==> config.mk <==
export PLATFORM = ihp-sg13g2
export DESIGN_NAME = uart_tx_scheduler
export DESIGN_NICKNAME = d
export VERILOG_FILES = /design/src/rtl/uart_sched_pkg.sv /design/src/rtl/uart_tx_scheduler_rr_arbiter2.sv /design/src/rtl/uart_tx_scheduler.sv
export SDC_FILE = /design/constraint.sdc
export NUM_CORES = 1
export LEC_CHECK = 0
export BUFFER_PORTS_ARGS = -buffer_cell sg13g2_buf_2
export CAP_MARGIN = 20
export CORE_ASPECT_RATIO = 1.4
export CORE_MARGIN = 24
export CORE_UTILIZATION = 45
export CTS_CLUSTER_SIZE = 5
export DETAILED_ROUTE_END_ITERATION = 10
export GPL_ROUTABILITY_DRIVEN = 0
export GPL_TIMING_DRIVEN = 0
export HOLD_SLACK_MARGIN = 0.05
export PLACE_DENSITY_LB_ADDON = 0.2
export REMOVE_ABC_BUFFERS = 1
export SYNTH_ARGS = -nofsm -noshare
export SYNTH_HDL_FRONTEND = slang
export SYNTH_HIERARCHICAL = 1
export SYNTH_SLANG_ARGS = --single-unit
export TNS_END_PERCENT = 30
==> constraint.sdc <==
create_clock -name clk -period 1.43 [get_ports clk]
set_input_delay 0.143 -clock clk [delete_from_list [all_inputs] [get_ports clk]]
set_output_delay 0.143 -clock clk [all_outputs]
set_load 0.02 [all_outputs]
==> src/rtl/uart_sched_pkg.sv <==
// Shared state encoding and default timing constants for the UART transmit scheduler.
package uart_sched_pkg;

  typedef enum logic [2:0] {
    IDLE,
    WAIT_FREE,
    STROBE,
    WAIT_DONE,
    GAP
  } sched_state_t;

  localparam int BYTES_PER_WORD         = 4;
  localparam int DEFAULT_GAP_CYCLES     = 2;
  localparam int DEFAULT_TIMEOUT_CYCLES = 16384;

endpackage

==> src/rtl/uart_tx_scheduler_rr_arbiter2.sv <==
// Two-requester round-robin arbiter: on a tie the requester that did not win last time is chosen.
module rr_arbiter2 (
  input  logic [1:0] req,
  input  logic       last_grant,
  input  logic       accept,
  output logic [1:0] grant,
  output logic       winner
);

  always_comb begin
    winner = 1'b0;
    grant  = 2'b00;
    if (req == 2'b11) begin
      winner = ~last_grant;
    end else if (req[1]) begin
      winner = 1'b1;
    end
    if (accept && req[winner]) begin
      grant[winner] = 1'b1;
    end
  end

endmodule

==> src/rtl/uart_tx_scheduler.sv <==
// Shares one uart_tx byte port between two requesters, sending a single byte or a 32-bit word LSB first.
// Define UART_TX_SCHED_WDT_EN to add a per-byte watchdog that abandons a stuck transfer and sets timeout_err.
module uart_tx_scheduler
  import uart_sched_pkg::*;
#(
  parameter int GAP_CYCLES = DEFAULT_GAP_CYCLES
`ifdef UART_TX_SCHED_WDT_EN
  ,
  parameter int TIMEOUT_CYCLES = DEFAULT_TIMEOUT_CYCLES
`endif
) (
  input  logic        clk,
  input  logic        rst_n,
  input  logic        req0_valid,
  input  logic [31:0] req0_data,
  input  logic        req0_word,
  output logic        req0_ready,
  output logic        req0_done,
  input  logic        req1_valid,
  input  logic [31:0] req1_data,
  input  logic        req1_word,
  output logic        req1_ready,
  output logic        req1_done,
  output logic        tx_send_en,
  output logic [7:0]  tx_data,
  input  logic        tx_active,
  input  logic        tx_done,
  output logic        busy,
  output logic        grant_id,
  output logic        timeout_err
);

  localparam int GAP_W = (GAP_CYCLES > 1) ? $clog2(GAP_CYCLES) : 1;

  sched_state_t     state, state_n;
  logic [31:0]      shift_reg;
  logic [1:0]       bytes_left;
  logic [GAP_W-1:0] gap_cnt;
  logic             last_grant;
  logic [1:0]       grant;
  logic             winner;
  logic             accept;
  logic             done_pulse;
  logic             next_byte;
  logic             wdt_fire;

  rr_arbiter2 u_arb (
    .req        ({req1_valid, req0_valid}),
    .last_grant (last_grant),
    .accept     (state == IDLE),
    .grant      (grant),
    .winner     (winner)
  );

  assign accept     = |grant;
  assign req0_ready = grant[0];
  assign req1_ready = grant[1];
  assign req0_done  = done_pulse & ~grant_id;
  assign req1_done  = done_pulse & grant_id;
  assign tx_data    = shift_reg[7:0];
  assign busy       = (state != IDLE);

  always_ff @(posedge clk or negedge rst_n) begin
    if (!rst_n) begin
      state <= IDLE;
    end else begin
      state <= state_n;
    end
  end

  always_comb begin
    state_n    = state;
    tx_send_en = 1'b0;
    done_pulse = 1'b0;
    next_byte  = 1'b0;
    case (state)
      IDLE:      if (accept) state_n = WAIT_FREE;
      WAIT_FREE: if (!tx_active) state_n = STROBE;
      STROBE: begin
        tx_send_en = 1'b1;
        state_n    = WAIT_DONE;
      end
      WAIT_DONE: if (tx_done) state_n = GAP;
      GAP: begin
        if (gap_cnt == '0) begin
          if (bytes_left == 2'd0) begin
            done_pulse = 1'b1;
            state_n    = IDLE;
          end else begin
            next_byte = 1'b1;
            state_n   = WAIT_FREE;
          end
        end
      end
      default:   state_n = IDLE;
    endcase
    // The watchdog overrides whatever the byte sequencing wanted this cycle.
    if (wdt_fire) begin
      done_pulse = 1'b1;
      state_n    = IDLE;
    end
  end

  always_ff @(posedge clk or negedge rst_n) begin
    if (!rst_n) begin
      shift_reg  <= '0;
      bytes_left <= 2'd0;
      gap_cnt    <= '0;
      grant_id   <= 1'b0;
      last_grant <= 1'b1;
    end else begin
      if (state == IDLE && accept) begin
        shift_reg  <= winner ? req1_data : req0_data;
        bytes_left <= (winner ? req1_word : req0_word) ? 2'(BYTES_PER_WORD - 1) : 2'd0;
        grant_id   <= winner;
        last_grant <= winner;
      end else if (next_byte) begin
        shift_reg  <= {8'h00, shift_reg[31:8]};
        bytes_left <= bytes_left - 2'd1;
      end
      if (state == WAIT_DONE && tx_done) begin
        gap_cnt <= GAP_W'(GAP_CYCLES - 1);
      end else if (state == GAP && gap_cnt != '0) begin
        gap_cnt <= gap_cnt - 1'b1;
      end
    end
  end

`ifdef UART_TX_SCHED_WDT_EN
  localparam int WDT_W = (TIMEOUT_CYCLES > 1) ? $clog2(TIMEOUT_CYCLES) : 1;

  logic [WDT_W-1:0] wdt_cnt;
  logic             timeout_q;

  // Counts cycles spent waiting on uart_tx; restarts whenever the state changes.
  assign wdt_fire    = ((state == WAIT_FREE) || (state == WAIT_DONE)) &&
                       (wdt_cnt == WDT_W'(TIMEOUT_CYCLES - 1));
  assign timeout_err = timeout_q | wdt_fire;

  always_ff @(posedge clk or negedge rst_n) begin
    if (!rst_n) begin
      wdt_cnt   <= '0;
      timeout_q <= 1'b0;
    end else begin
      if (state_n != state) begin
        wdt_cnt <= '0;
      end else if (state == WAIT_FREE || state == WAIT_DONE) begin
        wdt_cnt <= wdt_cnt + 1'b1;
      end
      if (wdt_fire) begin
        timeout_q <= 1'b1;
      end
    end
  end
`else
  assign wdt_fire    = 1'b0;
  assign timeout_err = 1'b0;
`endif

endmodule

==> ihp-sg13g2_excerpts/config.mk <==
# From ihp-sg13g2/config.mk (excerpt)
# A value set with ?= is a default, which the design's own settings replace.
export DONT_USE_CELLS += \
sg13g2_lgcp_1 \
sg13g2_sighold \
sg13g2_slgcp_1 \
sg13g2_dfrbp_2
export CORE_MARGIN ?= 17.5
export PLACE_DENSITY ?= 0.65
export MIN_ROUTING_LAYER    ?= Metal2
export MAX_ROUTING_LAYER    ?= Metal5
==> ihp-sg13g2_excerpts/tech.lef <==
# From ihp-sg13g2/lef/sg13g2_tech.lef (excerpt)
LAYER Metal2
  TYPE ROUTING ;
  DIRECTION VERTICAL ;
  PITCH 0.48 ;
  WIDTH 0.20 ;
END Metal2
LAYER Metal3
  TYPE ROUTING ;
  DIRECTION HORIZONTAL ;
  PITCH 0.42 ;
  WIDTH 0.20 ;
END Metal3
LAYER Metal4
  TYPE ROUTING ;
  DIRECTION VERTICAL ;
  PITCH 0.48 ;
  WIDTH 0.20 ;
END Metal4
LAYER Metal5
  TYPE ROUTING ;
  DIRECTION HORIZONTAL ;
  PITCH 0.42 ;
  WIDTH 0.20 ;
END Metal5
# From ihp-sg13g2/lef/sg13g2_stdcell.lef (excerpt)
SITE CoreSite
  CLASS CORE ;
  SIZE 0.48 BY 3.78 ;
END CoreSite
==> ihp-sg13g2_excerpts/setRC.tcl <==
# From ihp-sg13g2/setRC.tcl (excerpt)
# kohm/um and pF/um, for estimates until the routed wires are extracted.
set_layer_rc -layer Metal2 -resistance 2.53519E-03 -capacitance 1.69121E-04
set_layer_rc -layer Metal3 -resistance 1.54329E-03 -capacitance 1.82832E-04
set_layer_rc -layer Metal4 -resistance 6.31424E-04 -capacitance 1.66454E-04
set_layer_rc -layer Metal5 -resistance 6.84051E-04 -capacitance 8.57431E-05
set_wire_rc -signal -resistance 2.07259E-03 -capacitance 1.73072E-04
set_wire_rc -clock -resistance 2.48603E-03 -capacitance 1.44812E-04
==> ihp-sg13g2_excerpts/cells.lib <==
/* Parts of the Liberty data used for synthesis and timing (excerpt, values as in the source).
   Cells: for some kinds of gate, the type with the most instances after synthesis of the first run.
   Some cells of the worst setup path after layout of the first run are included. Delay tables are
   given for some arcs of that path, cut to the rows and columns near its slews and loads. Of an
   arc's conditions, only those that set its delay on the path are kept. Further tables are
   examples, with their first few index points only. Other cells, attributes and tables are omitted.
   */
/* ihp-sg13g2/lib/sg13g2_stdcell_typ_1p20V_25C.lib */
library (sg13g2_stdcell_typ_1p20V_25C) {
  delay_model : table_lookup;
  capacitive_load_unit (1,pf);
  leakage_power_unit : "1pW";
  time_unit : "1ns";
  voltage_unit : "1V";
  input_threshold_pct_fall : 50;
  input_threshold_pct_rise : 50;
  nom_temperature : 25;
  nom_voltage : 1.2;
  output_threshold_pct_fall : 50;
  output_threshold_pct_rise : 50;
  slew_lower_threshold_pct_fall : 20;
  slew_lower_threshold_pct_rise : 20;
  slew_upper_threshold_pct_fall : 80;
  slew_upper_threshold_pct_rise : 80;
  operating_conditions (sg13g2_stdcell_typ_1p20V_25C) {
    process : 1;
    temperature : 25;
    voltage : 1.2;
  }
  lu_table_template (TIMING_DELAY_7x7ds1) {
    variable_1 : input_net_transition;
    variable_2 : total_output_net_capacitance;
  }
  power_lut_template (passive_POWER_7x1ds1) {
    variable_1 : input_transition_time;
  }
  cell (sg13g2_a21oi_1) {
    area : 9.072;
    cell_leakage_power : 114.477;
    pin (Y) {
      direction : "output";
      function : "!((A1*A2)+B1)";
    }
    pin (A1) {
      direction : "input";
      capacitance : 0.00301392;
    }
    pin (A2) {
      direction : "input";
      capacitance : 0.00304949;
    }
    pin (B1) {
      direction : "input";
      capacitance : 0.00287829;
    }
  }
  cell (sg13g2_a22oi_1) {
    area : 10.8486;
    pin (Y) {
      direction : "output";
      function : "!((A1*A2)+(B1*B2))";
      timing () {
        related_pin : "A2";
        timing_sense : negative_unate;
        timing_type : combinational;
        when : "(A1 * B1)";
        cell_rise (TIMING_DELAY_7x7ds1) {
          index_1 ("0.0186, 0.0966, 0.174");
          index_2 ("0.001, 0.0234, 0.039");
          values ( \
            "0.0613914, 0.19217, 0.281642", \
            "0.0914372, 0.225951, 0.315976", \
            "0.110246, 0.254308, 0.345001" \
          );
        }
      }
    }
    pin (A1) {
      direction : "input";
      capacitance : 0.00310361;
    }
    pin (A2) {
      direction : "input";
      capacitance : 0.00309569;
    }
    pin (B1) {
      direction : "input";
      capacitance : 0.00303787;
    }
    pin (B2) {
      direction : "input";
      capacitance : 0.00301539;
    }
  }
  cell (sg13g2_buf_1) {
    area : 7.2576;
    pin (X) {
      direction : "output";
      function : "A";
      timing () {
        related_pin : "A";
        timing_sense : positive_unate;
        timing_type : combinational;
        cell_rise (TIMING_DELAY_7x7ds1) {
          index_1 ("0.0186, 0.0966, 0.174");
          index_2 ("0.001, 0.0234");
          values ( \
            "0.0497009, 0.115315", \
            "0.0829743, 0.149228", \
            "0.103788, 0.170779" \
          );
        }
      }
    }
    pin (A) {
      direction : "input";
      capacitance : 0.00226339;
    }
  }
  cell (sg13g2_buf_2) {
    area : 9.072;
    pin (X) {
      direction : "output";
      function : "A";
      timing () {
        related_pin : "A";
        timing_sense : positive_unate;
        timing_type : combinational;
        cell_rise (TIMING_DELAY_7x7ds1) {
          index_1 ("0.0186, 0.0966, 0.174, 0.3294");
          index_2 ("0.001, 0.0468");
          values ( \
            "0.0560683, 0.126202", \
            "0.0935084, 0.164723", \
            "0.117733, 0.190429", \
            "0.152792, 0.229717" \
          );
        }
      }
    }
    pin (A) {
      direction : "input";
      capacitance : 0.00261926;
    }
  }
  cell (sg13g2_buf_4) {
    area : 14.5152;
    pin (X) {
      direction : "output";
      function : "A";
      timing () {
        related_pin : "A";
        timing_sense : positive_unate;
        timing_type : combinational;
        cell_fall (TIMING_DELAY_7x7ds1) {
          index_1 ("0.0186, 0.0966");
          index_2 ("0.001, 0.0936");
          values ( \
            "0.0624446, 0.126646", \
            "0.0998451, 0.165055" \
          );
        }
      }
    }
    pin (A) {
      direction : "input";
      capacitance : 0.00370215;
    }
  }
  cell (sg13g2_dfrbpq_1) {
    area : 48.9888;
    cell_leakage_power : 510.516;
    pin (Q) {
      direction : "output";
      function : "IQ";
    }
    pin (CLK) {
      direction : "input";
      capacitance : 0.00276968;
      internal_power () {
        rise_power (passive_POWER_7x1ds1) {
          index_1 ("0.0186, 0.0966, 0.174");
          values ( \
            "0.0110468, 0.0106605, 0.0106869" \
          );
        }
      }
    }
    pin (D) {
      direction : "input";
      capacitance : 0.00141962;
    }
    pin (RESET_B) {
      direction : "input";
      capacitance : 0.00508666;
    }
    ff (IQ,IQN) {
      clear : "RESET_B'";
      clocked_on : "CLK";
      next_state : "D";
    }
  }
  cell (sg13g2_dfrbpq_2) {
    area : 50.8032;
    pin (Q) {
      direction : "output";
      function : "IQ";
      timing () {
        related_pin : "CLK";
        timing_sense : non_unate;
        timing_type : rising_edge;
        cell_fall (TIMING_DELAY_7x7ds1) {
          index_1 ("0.0186, 0.0966, 0.174");
          index_2 ("0.001, 0.0468");
          values ( \
            "0.166796, 0.229169", \
            "0.204373, 0.266674", \
            "0.229688, 0.291984" \
          );
        }
      }
    }
    pin (CLK) {
      direction : "input";
      capacitance : 0.00277906;
    }
    pin (D) {
      direction : "input";
      capacitance : 0.00142328;
    }
    pin (RESET_B) {
      direction : "input";
      capacitance : 0.00513072;
    }
    ff (IQ,IQN) {
      clear : "RESET_B'";
      clocked_on : "CLK";
      next_state : "D";
    }
  }
  cell (sg13g2_nor2b_2) {
    area : 12.7008;
    pin (Y) {
      direction : "output";
      function : "!(A+!B_N)";
      timing () {
        related_pin : "B_N";
        timing_sense : positive_unate;
        timing_type : combinational;
        cell_rise (TIMING_DELAY_7x7ds1) {
          index_1 ("0.0186, 0.0966");
          index_2 ("0.001, 0.0468");
          values ( \
            "0.0785573, 0.213982", \
            "0.116584, 0.252127" \
          );
        }
      }
    }
    pin (A) {
      direction : "input";
      capacitance : 0.00567165;
    }
    pin (B_N) {
      direction : "input";
      capacitance : 0.00268047;
    }
  }
  cell (sg13g2_o21ai_1) {
    area : 9.072;
    cell_leakage_power : 126.64;
    pin (Y) {
      direction : "output";
      function : "!((A1+A2)*B1)";
    }
    pin (A1) {
      direction : "input";
      capacitance : 0.00337155;
    }
    pin (A2) {
      direction : "input";
      capacitance : 0.0033406;
    }
    pin (B1) {
      direction : "input";
      capacitance : 0.00320963;
    }
  }
}
# Word-level counts from Yosys, hierarchy flattened
# Index checks and enable logic that the tools add are counted.
dict set report totals {
  reg_bits 40
}
dict set report classes {
  add_sub_neg 2
  order_cmp 2
  eq_ne 9
  mux 29
  bitwise 4
  n_reduce_logical 12
}
# cell n
set ops {}
lappend ops {{$mux W32} 3}
lappend ops {{$mux W1} 16}
lappend ops {{$pmux W3 S5} 1}
lappend ops {{$mux W3} 4}
lappend ops {{$mux W2} 4}
lappend ops {{$ne A2 B2 Y1 const B} 4}
lappend ops {{$eq A3 B2 Y1 const B} 2}
lappend ops {{$logic_and A1 B1 Y1} 5}
lappend ops {{$reduce_and A4 Y1} 1}
lappend ops {{$reduce_bool A2 Y1} 2}
lappend ops {{$eq A3 B1 Y1 const B} 1}
lappend ops {{$eq A3 B3 Y1 const B} 1}
lappend ops {{$logic_not A3 Y1} 1}
lappend ops {{$reduce_bool A3 Y1} 1}
lappend ops {{$and A1 B1 Y1} 2}
lappend ops {{$eq A2 B2 Y1 const B} 1}
lappend ops {{$logic_not A2 Y1} 1}
lappend ops {{$lt A1 B2 Y1 const B} 1}
lappend ops {{$not A1 Y1} 2}
lappend ops {{$reduce_or A2 Y1} 1}
lappend ops {{$sub A2 B1 Y2 const B} 1}
lappend ops {{$demux W1 S1} 1}
lappend ops {{$ge A1 B1 Y1 const B} 1}
lappend ops {{$sub A1 B1 Y1 const B} 1}

# Logic depth before layout (Yosys ltp)
# Gate-level depths: netlist of the first run.
dict set report depth {
  word_depth 10
  mapped_depth 10
}

# Modules after synthesis
# Netlist of the first run, hierarchy kept.
# mod instances cells_each area_per_inst_um2 seq_area_each_um2
set by_module_without_submodules {}
lappend by_module_without_submodules {uart_tx_scheduler 1 273 4155.9 1959.6}
lappend by_module_without_submodules {rr_arbiter2 1 6 54.4 0.0}

# Worst setup path after synthesis of the first run
# Ideal clock, no wire load.
dict set report synth_timing {
  path_kind {register to register}
  from {register state[1]}
  to {register shift_reg[30]}
  setup_ns 0.123
  arrival_time_ns 1.181
  required_ns 1.307
  path_slack_ns 0.125
  path_stages_with_launch 11
  cell_sequence {dfrbpq_1 -> buf_8 -> nor3_2 -> nand2_1 -> a21oi_1 -> nor2_1 -> nand2b_1 -> buf_1 -> buf_2 -> nand3_1 -> o21ai_1}
}
dict set report synth_via {
  elab_chain_cells 6
  elab_cells_between_ends 9
  classes_between {1 x eq/ne; 3 x mux; 5 x reduce/logical}
}
# item line_no
set synth_lines {}
lappend synth_lines {{from (decl)} uart_tx_scheduler.sv:35} ;# sched_state_t state, state_n;
lappend synth_lines {{from (signal assigned)} uart_tx_scheduler.sv:67} ;# state <= state_n;
lappend synth_lines {{$logic_not A3 Y1 *} uart_tx_scheduler.sv:50} ;# .accept (state == IDLE),
lappend synth_lines {{$logic_and A1 B1 Y1 *} uart_tx_scheduler_rr_arbiter2.sv:18} ;# if (accept && req[winner]) begin
lappend synth_lines {{$mux W2 *} uart_tx_scheduler_rr_arbiter2.sv:18}
lappend synth_lines {{named net req0_ready} uart_tx_scheduler.sv:17} ;# output logic req0_ready,
lappend synth_lines {{$reduce_or A2 Y1 *} uart_tx_scheduler.sv:55} ;# assign accept = |grant;
lappend synth_lines {{$logic_and A1 B1 Y1 *} uart_tx_scheduler.sv:112} ;# if (state == IDLE && accept) begin
lappend synth_lines {{$mux W32 / $reduce_bool A2 Y1 (equally long branches)} --}
lappend synth_lines {{to (signal assigned)} uart_tx_scheduler.sv:113} ;# shift_reg <= winner ? req1_data : req0_data;
lappend synth_lines {{to (signal assigned)} uart_tx_scheduler.sv:118} ;# shift_reg <= {8'h00, shift_reg[31:8]};
lappend synth_lines {{to (decl)} uart_tx_scheduler.sv:36} ;# logic [31:0] shift_reg;
# The timed path passes the listed nets; every way through them passes the cells marked *.
# A chain may end at the register's enable or synchronous reset.

# Worst setup path after layout of the first run
dict set report layout_timing {
  from {register state[1]}
  to {register shift_reg[16]}
}
dict set report layout_via {
  elab_chain_cells 6
  elab_cells_between_ends 9
  classes_between {1 x eq/ne; 3 x mux; 5 x reduce/logical}
}
# item line_no
set layout_lines {}
lappend layout_lines {{$logic_not A3 Y1} {uart_tx_scheduler.sv:50, uart_tx_scheduler.sv:112}}
lappend layout_lines {{$logic_and A1 B1 Y1} uart_tx_scheduler_rr_arbiter2.sv:18}
lappend layout_lines {{$mux W2} uart_tx_scheduler_rr_arbiter2.sv:18}
lappend layout_lines {{$reduce_or A2 Y1} uart_tx_scheduler.sv:55}
lappend layout_lines {{$logic_and A1 B1 Y1} uart_tx_scheduler.sv:112}
lappend layout_lines {{$mux W32 / $reduce_bool A2 Y1 (equally long branches)} --}
# Several ways; a longest one is shown, not always the timed one.

# Cells and area after synthesis of the first run, for the excerpt's cell types
# cell n total_area_um2
set synth_cells_by_type {}
lappend synth_cells_by_type {o21ai_1 41 372.0}
lappend synth_cells_by_type {dfrbpq_1 40 1959.6}
lappend synth_cells_by_type {a21oi_1 33 299.4}
lappend synth_cells_by_type {a22oi_1 24 260.4}
lappend synth_cells_by_type {buf_1 19 137.9}
lappend synth_cells_by_type {buf_2 6 54.4}
lappend synth_cells_by_type {buf_4 2 29.0}
lappend synth_cells_by_type {{other types (19)} 114 1097.7}
lappend synth_cells_by_type {{all cells} 279 4210.3}

# Cell delays on the worst setup path of the routed design of the first run
# With extracted wires. A load is pins plus wire; the timer also models wire resistance, so a delay can differ from the table's value at that load.
dict set report layout_path_start {
  path_kind {register to register}
  launch_clock_arrival_ns 0.2209
}
# cell pins edges wire_delay_in_ns input_transition_ns fanout load_pF arc_delay_ns
set layout_path_arcs {}
lappend layout_path_arcs {dfrbpq_2 {CLK to Q} {rise to fall} 0.0000 0.0400 3 0.0123 0.1924}
lappend layout_path_arcs {buf_4 {A to X} {fall to fall} 0.0001 0.0321 8 0.0390 0.0951}
lappend layout_path_arcs {nor3_2 {B to Y} {fall to rise} 0.0002 0.0433 3 0.0122 0.1228}
lappend layout_path_arcs {buf_1 {A to X} {rise to rise} 0.0001 0.1198 2 0.0078 0.1093}
lappend layout_path_arcs {buf_1 {A to X} {rise to rise} 0.0001 0.0433 2 0.0077 0.0800}
lappend layout_path_arcs {nor2b_2 {B_N to Y} {rise to rise} 0.0001 0.0409 3 0.0298 0.1745}
lappend layout_path_arcs {buf_2 {A to X} {rise to rise} 0.0004 0.1383 7 0.0357 0.1607}
lappend layout_path_arcs {buf_2 {A to X} {rise to rise} 0.0007 0.0837 8 0.0338 0.1380}
lappend layout_path_arcs {a21oi_1 {B1 to Y} {rise to fall} 0.0002 0.0787 1 0.0046 0.0505}
lappend layout_path_arcs {a22oi_1 {A2 to Y} {fall to rise} 0.0000 0.0648 1 0.0049 0.1024}
dict set report layout_capture {
  arrival_time_ns 1.4485
  required_ns 1.5189
  path_slack_ns 0.0705
}

==> results of run 1 <==
## worst max-delay path, stage by stage (launching register included)
cell and delay (ns):
dfrbpq_2 0.19, buf_4 0.10, nor3_2 0.12, buf_1 0.11, buf_1 0.08, nor2b_2 0.17, buf_2 0.16, buf_2 0.14
a21oi_1 0.05, a22oi_1 0.10
## final timing paths
path	startpoint	slack (ns)	depth (start not counted)	end
min in group asynchronous	rst_n	0.23	2	state[2]$_DFFE_PN0P_
max in group asynchronous	rst_n	0.64	4	shift_reg[10]$_DFFE_PN0P_
hold / removal	tx_active	0.12	4	state[1]$_DFFE_PN0P_
setup / recovery	state[1]$_DFFE_PN0P_	0.07	9	shift_reg[16]$_DFFE_PN0P_
hold reg to reg	shift_reg[24]$_DFFE_PN0P_	0.29	2	shift_reg[24]$_DFFE_PN0P_
setup reg to reg	state[1]$_DFFE_PN0P_	0.07	9	shift_reg[16]$_DFFE_PN0P_
## report_power, final
| group | switching (mW) | total [mW] | internal (mW) |
|---|---|---|---|
| Combinational | 0.748 | 1.37 | 0.617 |
| Clock | 0.237 | 0.468 | 0.230 |
| Sequential | 0.187 | 2.38 | 2.19 |
| Total | 1.17 | 4.21 | 3.04 |
## cell families after synthesis
family	count (synthesis)	synth area share [%]
buf+inv	38	8.83
other cells	1	0.172
simple gates	96	20.0
compound gates	101	23.2
flops	40	46.5
mux	3	1.29
## metal layers
metal   share of wire [%]  track usage [%]  wire length [um]
Metal2                 58             17.2              5720
Metal3                 40             9.19              3950
Metal4                1.8                0               176
Metal5                  0                0                 0
## cell type report
cell class              count  area share (%)
flip-flops and latches     40            37.8
repair buffers            132            22.6
clock buffers               9            2.52
multi-input cells         200            36.3
inverters                   6           0.629
tie cells                   1           0.140
## repair_timing
item                                   4_1_cts  5_1_grt
setup buffers                                3        2
resized for setup                            8       13
hold buffers                                 0        0
endpoints found under the hold margin        0        0
pin swaps                                    1        3
gates cloned                                 0        0
setup endpoints to repair                   28       30
## cells in the final DEF, fill, tap and decap left out, drive strengths merged
cell type and instances:
nor2 8, o21ai 41, and2 2, nand3 10
nor3 3, a22oi 24, and3 2, tielo 1
nand2 31, mux2 3, a21oi 36, dfrbpq 40
nand2b 26, buf 141, inv 6, nor2b 11
nor4 2, nand3b 1
## through the flow
stage	setup TNS, ns	area (um^2)	instances	setup slack, ns	hold WS, ns
floorplan	-20.41	3870	247	-0.787	0.240
global placement	-35.20	4650	333	-1.22	0.276
detailed placement	-3.99	4950	374	-0.354	0.281
CTS	0	5130	386	0.00624	0.113
global route	-0.0000486	5190	388	-0.0000486	0.107
finish	0	5190	388	0.0705	0.118
==> flow_summary.ini, run 1 <==
[outcome]
status = complete, no violations

[routing]
num_vias = 2198
drc = 0
vias_per_cell = 5.66
dr.pass1.iters = 4
drt_iter0_drc = 142
ant_nets = 0
drt_wl_total_mm = 9.84
avgRoutedWirePerCell_um = 25.4

[clock_tree]
numCtsBuffers = 9
clk_path_buf_depth = 2
clock_sinks = 40
clk_latency_ns = 0.22
clk_pin_slew_worst_paths_ns = 0.04
cts_tree = done
cts-root-buf = buf_4
cts.htree.levels = 3

[synthesis]
synthesis.area_um2 = 4210
postSynthAreaPerCell_um2 = 15.1
synth_cell_type_count = 26
yosys_warnings = 4
yosys-top-cells-count = o21ai_1 (41), dfrbpq_1 (40), a21oi_1 (33)
synthCells = 279
synth_top_cells_by_area = dfrbpq_1 (47%), o21ai_1 (8.8%), a21oi_1 (7.1%)
post-synth-top-count-cell = o21ai_1
synth-seq-cells = 40
synth_largest_area_cell = dfrbpq_1
yosysSeqAreaShare_pct = 46.5
synth_top_area_share_pct = 46.5
synthFlopType = dfrbpq_1

[global_routing]
grt_use_total_pct = 6.35
antenna_found_initial = 0
gr-total-overflow = 0
grt_pass1_vias = 2353
grt_pass1_wl_mm = 14.9
grt_max_degree = 9

[die]
dieHeight_um = 162
die-area_um2 = 21100
start_util_pct = 47.1
core_area_um2 = 8940
taps = 0
die_x_um = 130
num_rows = 29
io_pins = 88

[timing]
maxSlewHeadroom_pct = 90.4
finalCritPeriodShare_pct = 95.1
slew_viol_final = 0
hold_violations = 0
post-route-min-period_ns = 1.36
fmax_ghz = 0.736
drv_fanout = 0
clock_skew_ns = 0.00292
worst_pin_slew_ns = 0.240
setup_violations = 0
rsz0062_at_grt = yes

[final_layout]
diodes = 0
largest_register_ffs = 32
final_util_pct = 58.0
fill_cells = 514
seqCellArea_um2 = 1960
final_nets = 462
drive_above_1_share_pct = 30.2
multi_input_area_um2 = 1890
syn_to_final_growth_pct = 23.3

[power]
total_leakage_power_nw = 262
ir_worst_vdd_mv = 12.1
p_total_mw = 4.21
p_per_area_nw_per_um2 = 811

[job]
max_cap_viol_count = 0

[hold_path]
hold_class = in -> reg

[placed_design]
io_buffers = 86
hpwl_mm = 7.93

[setup_path]
crit_type = reg -> reg
setup.worst_path.start_class = flip-flop
crit_fanout = 8
cp-end-kind = flip-flop
arrival_ns = 1.45
critPathRequiredTime_ns = 1.52
Note: power is estimated with default switching activity, not from simulation.
==> run 2, diff against run 1 <==
--- a/config.mk
+++ b/config.mk
@@ -16,7 +16,6 @@
 export GPL_TIMING_DRIVEN = 0
 export HOLD_SLACK_MARGIN = 0.05
 export PLACE_DENSITY_LB_ADDON = 0.2
-export REMOVE_ABC_BUFFERS = 1
 export SYNTH_ARGS = -nofsm -noshare
 export SYNTH_HDL_FRONTEND = slang
 export SYNTH_HIERARCHICAL = 1
==> flow_summary.ini, run 2 (synthesis gave the netlist of run 1 again) <==
[clock_tree]
numCtsBuffers = 9
clk_path_buf_depth = 2
clk_pin_slew_worst_paths_ns = 0.04
cts-root-buf = buf_4
clock_sinks = 40
clk_latency_ns = 0.23
cts_tree = done
ctsHoldBuffers = 0
cts.htree.levels = 3

[placed_design]
hpwl_mm = 9.16
placed_area_um2 = 5180
io_buffers = 86

[timing]
drv_fanout = 0
setup_violations = 0
slew_viol_final = 0
fmax_ghz = 0.750
worst_pin_slew_ns = 0.248
hold_violations = 0
finalCritPeriodShare_pct = 93.3
holdWs_ns = 0.106
maxSlewHeadroom_pct = 90.1
rsz0062_at_grt = no
post-route-min-period_ns = 1.33
clock_skew_ns = 0.00342

[global_routing]
grt_use_total_pct = 7.28
grt_pass1_vias = 2434
gr-total-overflow = 0
grt_max_degree = 9
grt_pass1_wl_mm = 16.7
antenna_found_initial = 0

[synthesis]
synth_nets = 351

[power]
total_leakage_power_nw = 249
p_per_area_nw_per_um2 = 812
ir_worst_vdd_mv = 24.0

[routing]
avgRoutedWirePerCell_um = 27.2
ant_nets = 0
drt_wl_total_mm = 11.1
dr.pass1.iters = 4
drc = 0
num_vias = 2407
vias_per_cell = 5.89
drt_iter0_drc = 137

[setup_path]
timing.rr.start = state[1]$_DFFE_PN0P_
arrival_ns = 1.44
r2r_slack_ns = 0.1
rr_endpoint = bytes_left[1]$_DFFE_PN0P_
crit_fanout = 8
crit_type = reg -> reg
setup.worst_path.start_class = flip-flop
critPathRequiredTime_ns = 1.53
rr_worst_depth = 12
cp-end-kind = flip-flop

[die]
core_area_um2 = 8940
num_rows = 29
die_x_um = 130
io_pins = 88
taps = 0
die-area_um2 = 21100
dieHeight_um = 162
start_util_pct = 47.1

[final_layout]
drive_above_1_share_pct = 32.8
final_nets = 483
syn_to_final_growth_pct = 30.4
multi_input_area_um2 = 1890
final_common_cell = buf_2
fin_area_um2 = 5490
final_cell_mix = buf_2 (100), o21ai_1 (41), buf_1 (40)
fill_cells = 500
largest_register_ffs = 32
seqCellArea_um2 = 1960
diodes = 0

[hold_path]
hold_class = in -> reg
whs_endpoint = state[1]$_DFFE_PN0P_
hold_depth = 4
hold_start = tx_active

[outcome]
status = complete, no violations

[job]
max_cap_viol_count = 0
## run 2: area by class of cell
| type | count | area share (%) |
|---|---|---|
| sequential | 40 | 35.7 |
| multi-input combinational | 200 | 34.4 |
| timing repair buffer | 122 | 20.5 |
| buffer | 31 | 6.28 |
| clock buffer | 9 | 2.38 |
| inverter | 6 | 0.595 |
| tie | 1 | 0.132 |
## run 2: how the worst max path moves through the flow
| stage | start | to |
|---|---|---|
| 4_1_cts | last_grant$_DFFE_PN1P_ | shift_reg[8]$_DFFE_PN0P_ |
| 5_1_grt | state[1]$_DFFE_PN0P_ | shift_reg[28]$_DFFE_PN0P_ |
| 2_1_floorplan | state[1]$_DFFE_PN0P_ | shift_reg[30]$_DFFE_PN0P_ |
| 3_3_place_gp | state[1]$_DFFE_PN0P_ | shift_reg[31]$_DFFE_PN0P_ |
| 3_5_place_dp | state[1]$_DFFE_PN0P_ | shift_reg[0]$_DFFE_PN0P_ |
| 6_report | state[1]$_DFFE_PN0P_ | bytes_left[1]$_DFFE_PN0P_ |
## run 2: report_power, final
part	total (mW)	switching, mW	internal [mW]
Combinational	1.59	0.813	0.778
Sequential	2.39	0.198	2.19
Clock	0.481	0.250	0.231
## run 2: timing repair
action,in CTS,in global routing
pin swaps,2,10
endpoints found under the hold margin,0,0
cloned,0,0
endpoints found under the setup margin,33,29
setup buffers,8,3
resized for setup,14,14
## run 2: critical path: stages (launching register included)
cell,delay (ns)
dfrbpq_2,0.19
buf_8,0.07
buf_8,0.08
nor3_2,0.13
buf_1,0.10
and3_1,0.13
nor2_2,0.06
nor2b_2,0.06
buf_8,0.09
buf_8,0.07
buf_4,0.11
nand2_1,0.08
o21ai_1,0.05
## run 2: through the flow
step	util (%)	instances	TNS [ns]	power [mW]	setup slack, ns
2_1_floorplan	-	279	0	3.32	0.125
3_3_place_gp	55.8	365	0	3.73	0.110
3_5_place_dp	57.9	391	-4.76	3.84	-0.209
4_1_cts	60.4	407	0	4.38	0.0115
5_1_grt	61.4	409	0	4.72	0.00946
6_report	61.4	409	0	4.46	0.0963
## run 2: routing by layer
layer	track usage, %	vias up	routed length, um
Metal1	-	1258	-
Metal2	20.8	1077	6140
Metal4	0	0	578
Metal5	0	-	0
Metal3	9.72	72	4410
==> run 3, diff against run 2 <==
--- a/config.mk
+++ b/config.mk
@@ -7,15 +7,18 @@
 export LEC_CHECK = 0
 export BUFFER_PORTS_ARGS = -buffer_cell sg13g2_buf_2
 export CAP_MARGIN = 20
+export CELL_PAD_IN_SITES_DETAIL_PLACEMENT = 1
+export CELL_PAD_IN_SITES_GLOBAL_PLACEMENT = 1
 export CORE_ASPECT_RATIO = 1.4
 export CORE_MARGIN = 24
-export CORE_UTILIZATION = 45
+export CORE_UTILIZATION = 39
 export CTS_CLUSTER_SIZE = 5
 export DETAILED_ROUTE_END_ITERATION = 10
 export GPL_ROUTABILITY_DRIVEN = 0
 export GPL_TIMING_DRIVEN = 0
 export HOLD_SLACK_MARGIN = 0.05
-export PLACE_DENSITY_LB_ADDON = 0.2
+export PLACE_DENSITY_LB_ADDON = 0.1
+export REMOVE_ABC_BUFFERS = 1
 export SYNTH_ARGS = -nofsm -noshare
 export SYNTH_HDL_FRONTEND = slang
 export SYNTH_HIERARCHICAL = 1
==> flow_summary.ini, run 3 (synthesis gave the netlist of run 1 again) <==
[final_layout]
final_nets = 460
fin_area_um2 = 5200
drive_above_1_share_pct = 31.6
largest_register_ffs = 32
final_cell_mix = buf_2 (96), o21ai_1 (41), dfrbpq_1 (38)
diodes = 0
final_common_cell = buf_2
syn_to_final_growth_pct = 23.6

[global_routing]
grt_max_degree = 9
grt_pass1_wl_mm = 16.4
use_metal4_pct = 0
grt_pass1_vias = 2450
grtUsagemetal2_pct = 17.5
gr-total-overflow = 0
grt_util_metal3_pct = 9.45
top_usage_layer = Metal2
antenna_found_initial = 0
grt_use_total_pct = 6.52

[power]
p_per_area_nw_per_um2 = 821
total_leakage_power_nw = 306
ir_worst_vdd_mv = 6.41

[clock_tree]
cts.htree.levels = 3
clk_path_buf_depth = 2
cts-root-buf = buf_4
clock_sinks = 40
clk_latency_ns = 0.23
numCtsBuffers = 9
clk_pin_slew_worst_paths_ns = 0.04
cts_tree = done

[timing]
holdWs_ns = 0.107
clock_skew_ns = 0.00353
post-route-min-period_ns = 1.35
maxSlewHeadroom_pct = 90.4
hold_violations = 0
finalCritPeriodShare_pct = 94.6
slew_viol_final = 0
worst_pin_slew_ns = 0.242
setup_violations = 0
rsz0062_at_grt = yes
fmax_ghz = 0.739
drv_fanout = 0

[setup_path]
crit_path_cell_trace = buf_4, nor3_2, buf_1, buf_1, nor2b_1, buf_2, buf_2, buf_4, a21oi_1, a22oi_1
crit_type = reg -> reg
rr_worst_depth = 10
cpMaxStageDelayCell = dfrbpq_2
critPathRequiredTime_ns = 1.54
max_stage_delay_ns = 0.20
setup.worst_path.start_class = flip-flop
r2r_slack_ns = 0.08
crit_fanout = 8
timing.rr.start = state[1]$_DFFE_PN0P_
arrival_ns = 1.46
rr_endpoint = shift_reg[0]$_DFFE_PN0P_
cp-end-kind = flip-flop

[routing]
dr.pass1.iters = 4
vias_per_cell = 5.81
route.metal4.wl_um = 86
num_vias = 2242
ant_nets = 0
drt_iter0_drc = 107
drt_wl_total_mm = 10.8
drc = 0
wl_metal3_mm = 4.41
metal2_length_mm = 6.35
avgRoutedWirePerCell_um = 28.1

[die]
io_pins = 88
start_util_pct = 41.1
num_rows = 31
die-area_um2 = 23200
taps = 0
dieHeight_um = 171
core_area_um2 = 10200
die_x_um = 136

[placed_design]
hpwl_mm = 8.73
io_buffers = 86
placed_area_um2 = 4940

[hold_path]
hold_depth = 4
hold_start = tx_active
hold_class = in -> reg
whs_endpoint = state[1]$_DFFE_PN0P_

[outcome]
status = complete, no violations

[job]
max_cap_viol_count = 0
## run 3: how the worst max path moves through the flow
stage                     cells after the start                   endpoint  slack (ns)                 start
after global routing                         12  shift_reg[10]$_DFFE_PN0P_       -0.02  state[1]$_DFFE_PN0P_
after detailed placement                     12  shift_reg[10]$_DFFE_PN0P_       -0.43  state[1]$_DFFE_PN0P_
after CTS                                    12  shift_reg[10]$_DFFE_PN0P_        0.01  state[1]$_DFFE_PN0P_
final                                        10   shift_reg[0]$_DFFE_PN0P_        0.08  state[1]$_DFFE_PN0P_
after global placement                        7  bytes_left[1]$_DFFE_PN0P_       -1.29  state[1]$_DFFE_PN0P_
after floorplan                               7  bytes_left[0]$_DFFE_PN0P_       -0.79  state[1]$_DFFE_PN0P_
## run 3: power breakdown
part,total (mW),internal [mW],switching (mW)
registers,2.39,2.19,0.197
logic,1.40,0.633,0.769
clock network,0.483,0.231,0.252
total,4.27,3.05,1.22
## run 3: cell type report
| class | instances | area [um^2] |
|---|---|---|
| inverters | 6 | 32.7 |
| clock buffers | 9 | 131 |
| multi-input cells | 200 | 1880 |
| tie cells | 1 | 7.26 |
| fillers | 742 | 5030 |
| repair buffers | 130 | 1190 |
| flip-flops and latches | 40 | 1960 |
## run 3: per-stage QoR
step	TNS (ns)	util [%]	power [mW]	instances	setup slack [ns]
after global routing	-0.0739	50.8	4.53	386	-0.0211
after floorplan	-20.41	-	3.20	247	-0.787
final	0	50.8	4.27	386	0.0775
after CTS	0	50.3	4.25	385	0.0120
after detailed placement	-4.67	48.3	3.69	373	-0.430
after global placement	-38.09	45.4	3.61	333	-1.29
## run 3: metal layers
metal	share of wire, %	up-vias
Metal5	0	-
Metal4	0.79	0
Metal3	41	24
Metal2	59	1010
Metal1	-	1208
## run 3: worst max-delay path, delay by kind of cell (launching register included)
family                 cells  cell delay [ns]
and+or+nand+nor            2             0.25
DFF                        1             0.20
AOI/OAI and AO/OA          2             0.13
buffers and inverters      6             0.66
## run 3: timing repair
item                                    CTS  global route
pin swaps                                 1             4
hold buffers                              0             0
cloned                                    0             0
setup buffers                             3             1
resized for setup                        14            14
endpoints found under the setup margin   34            27
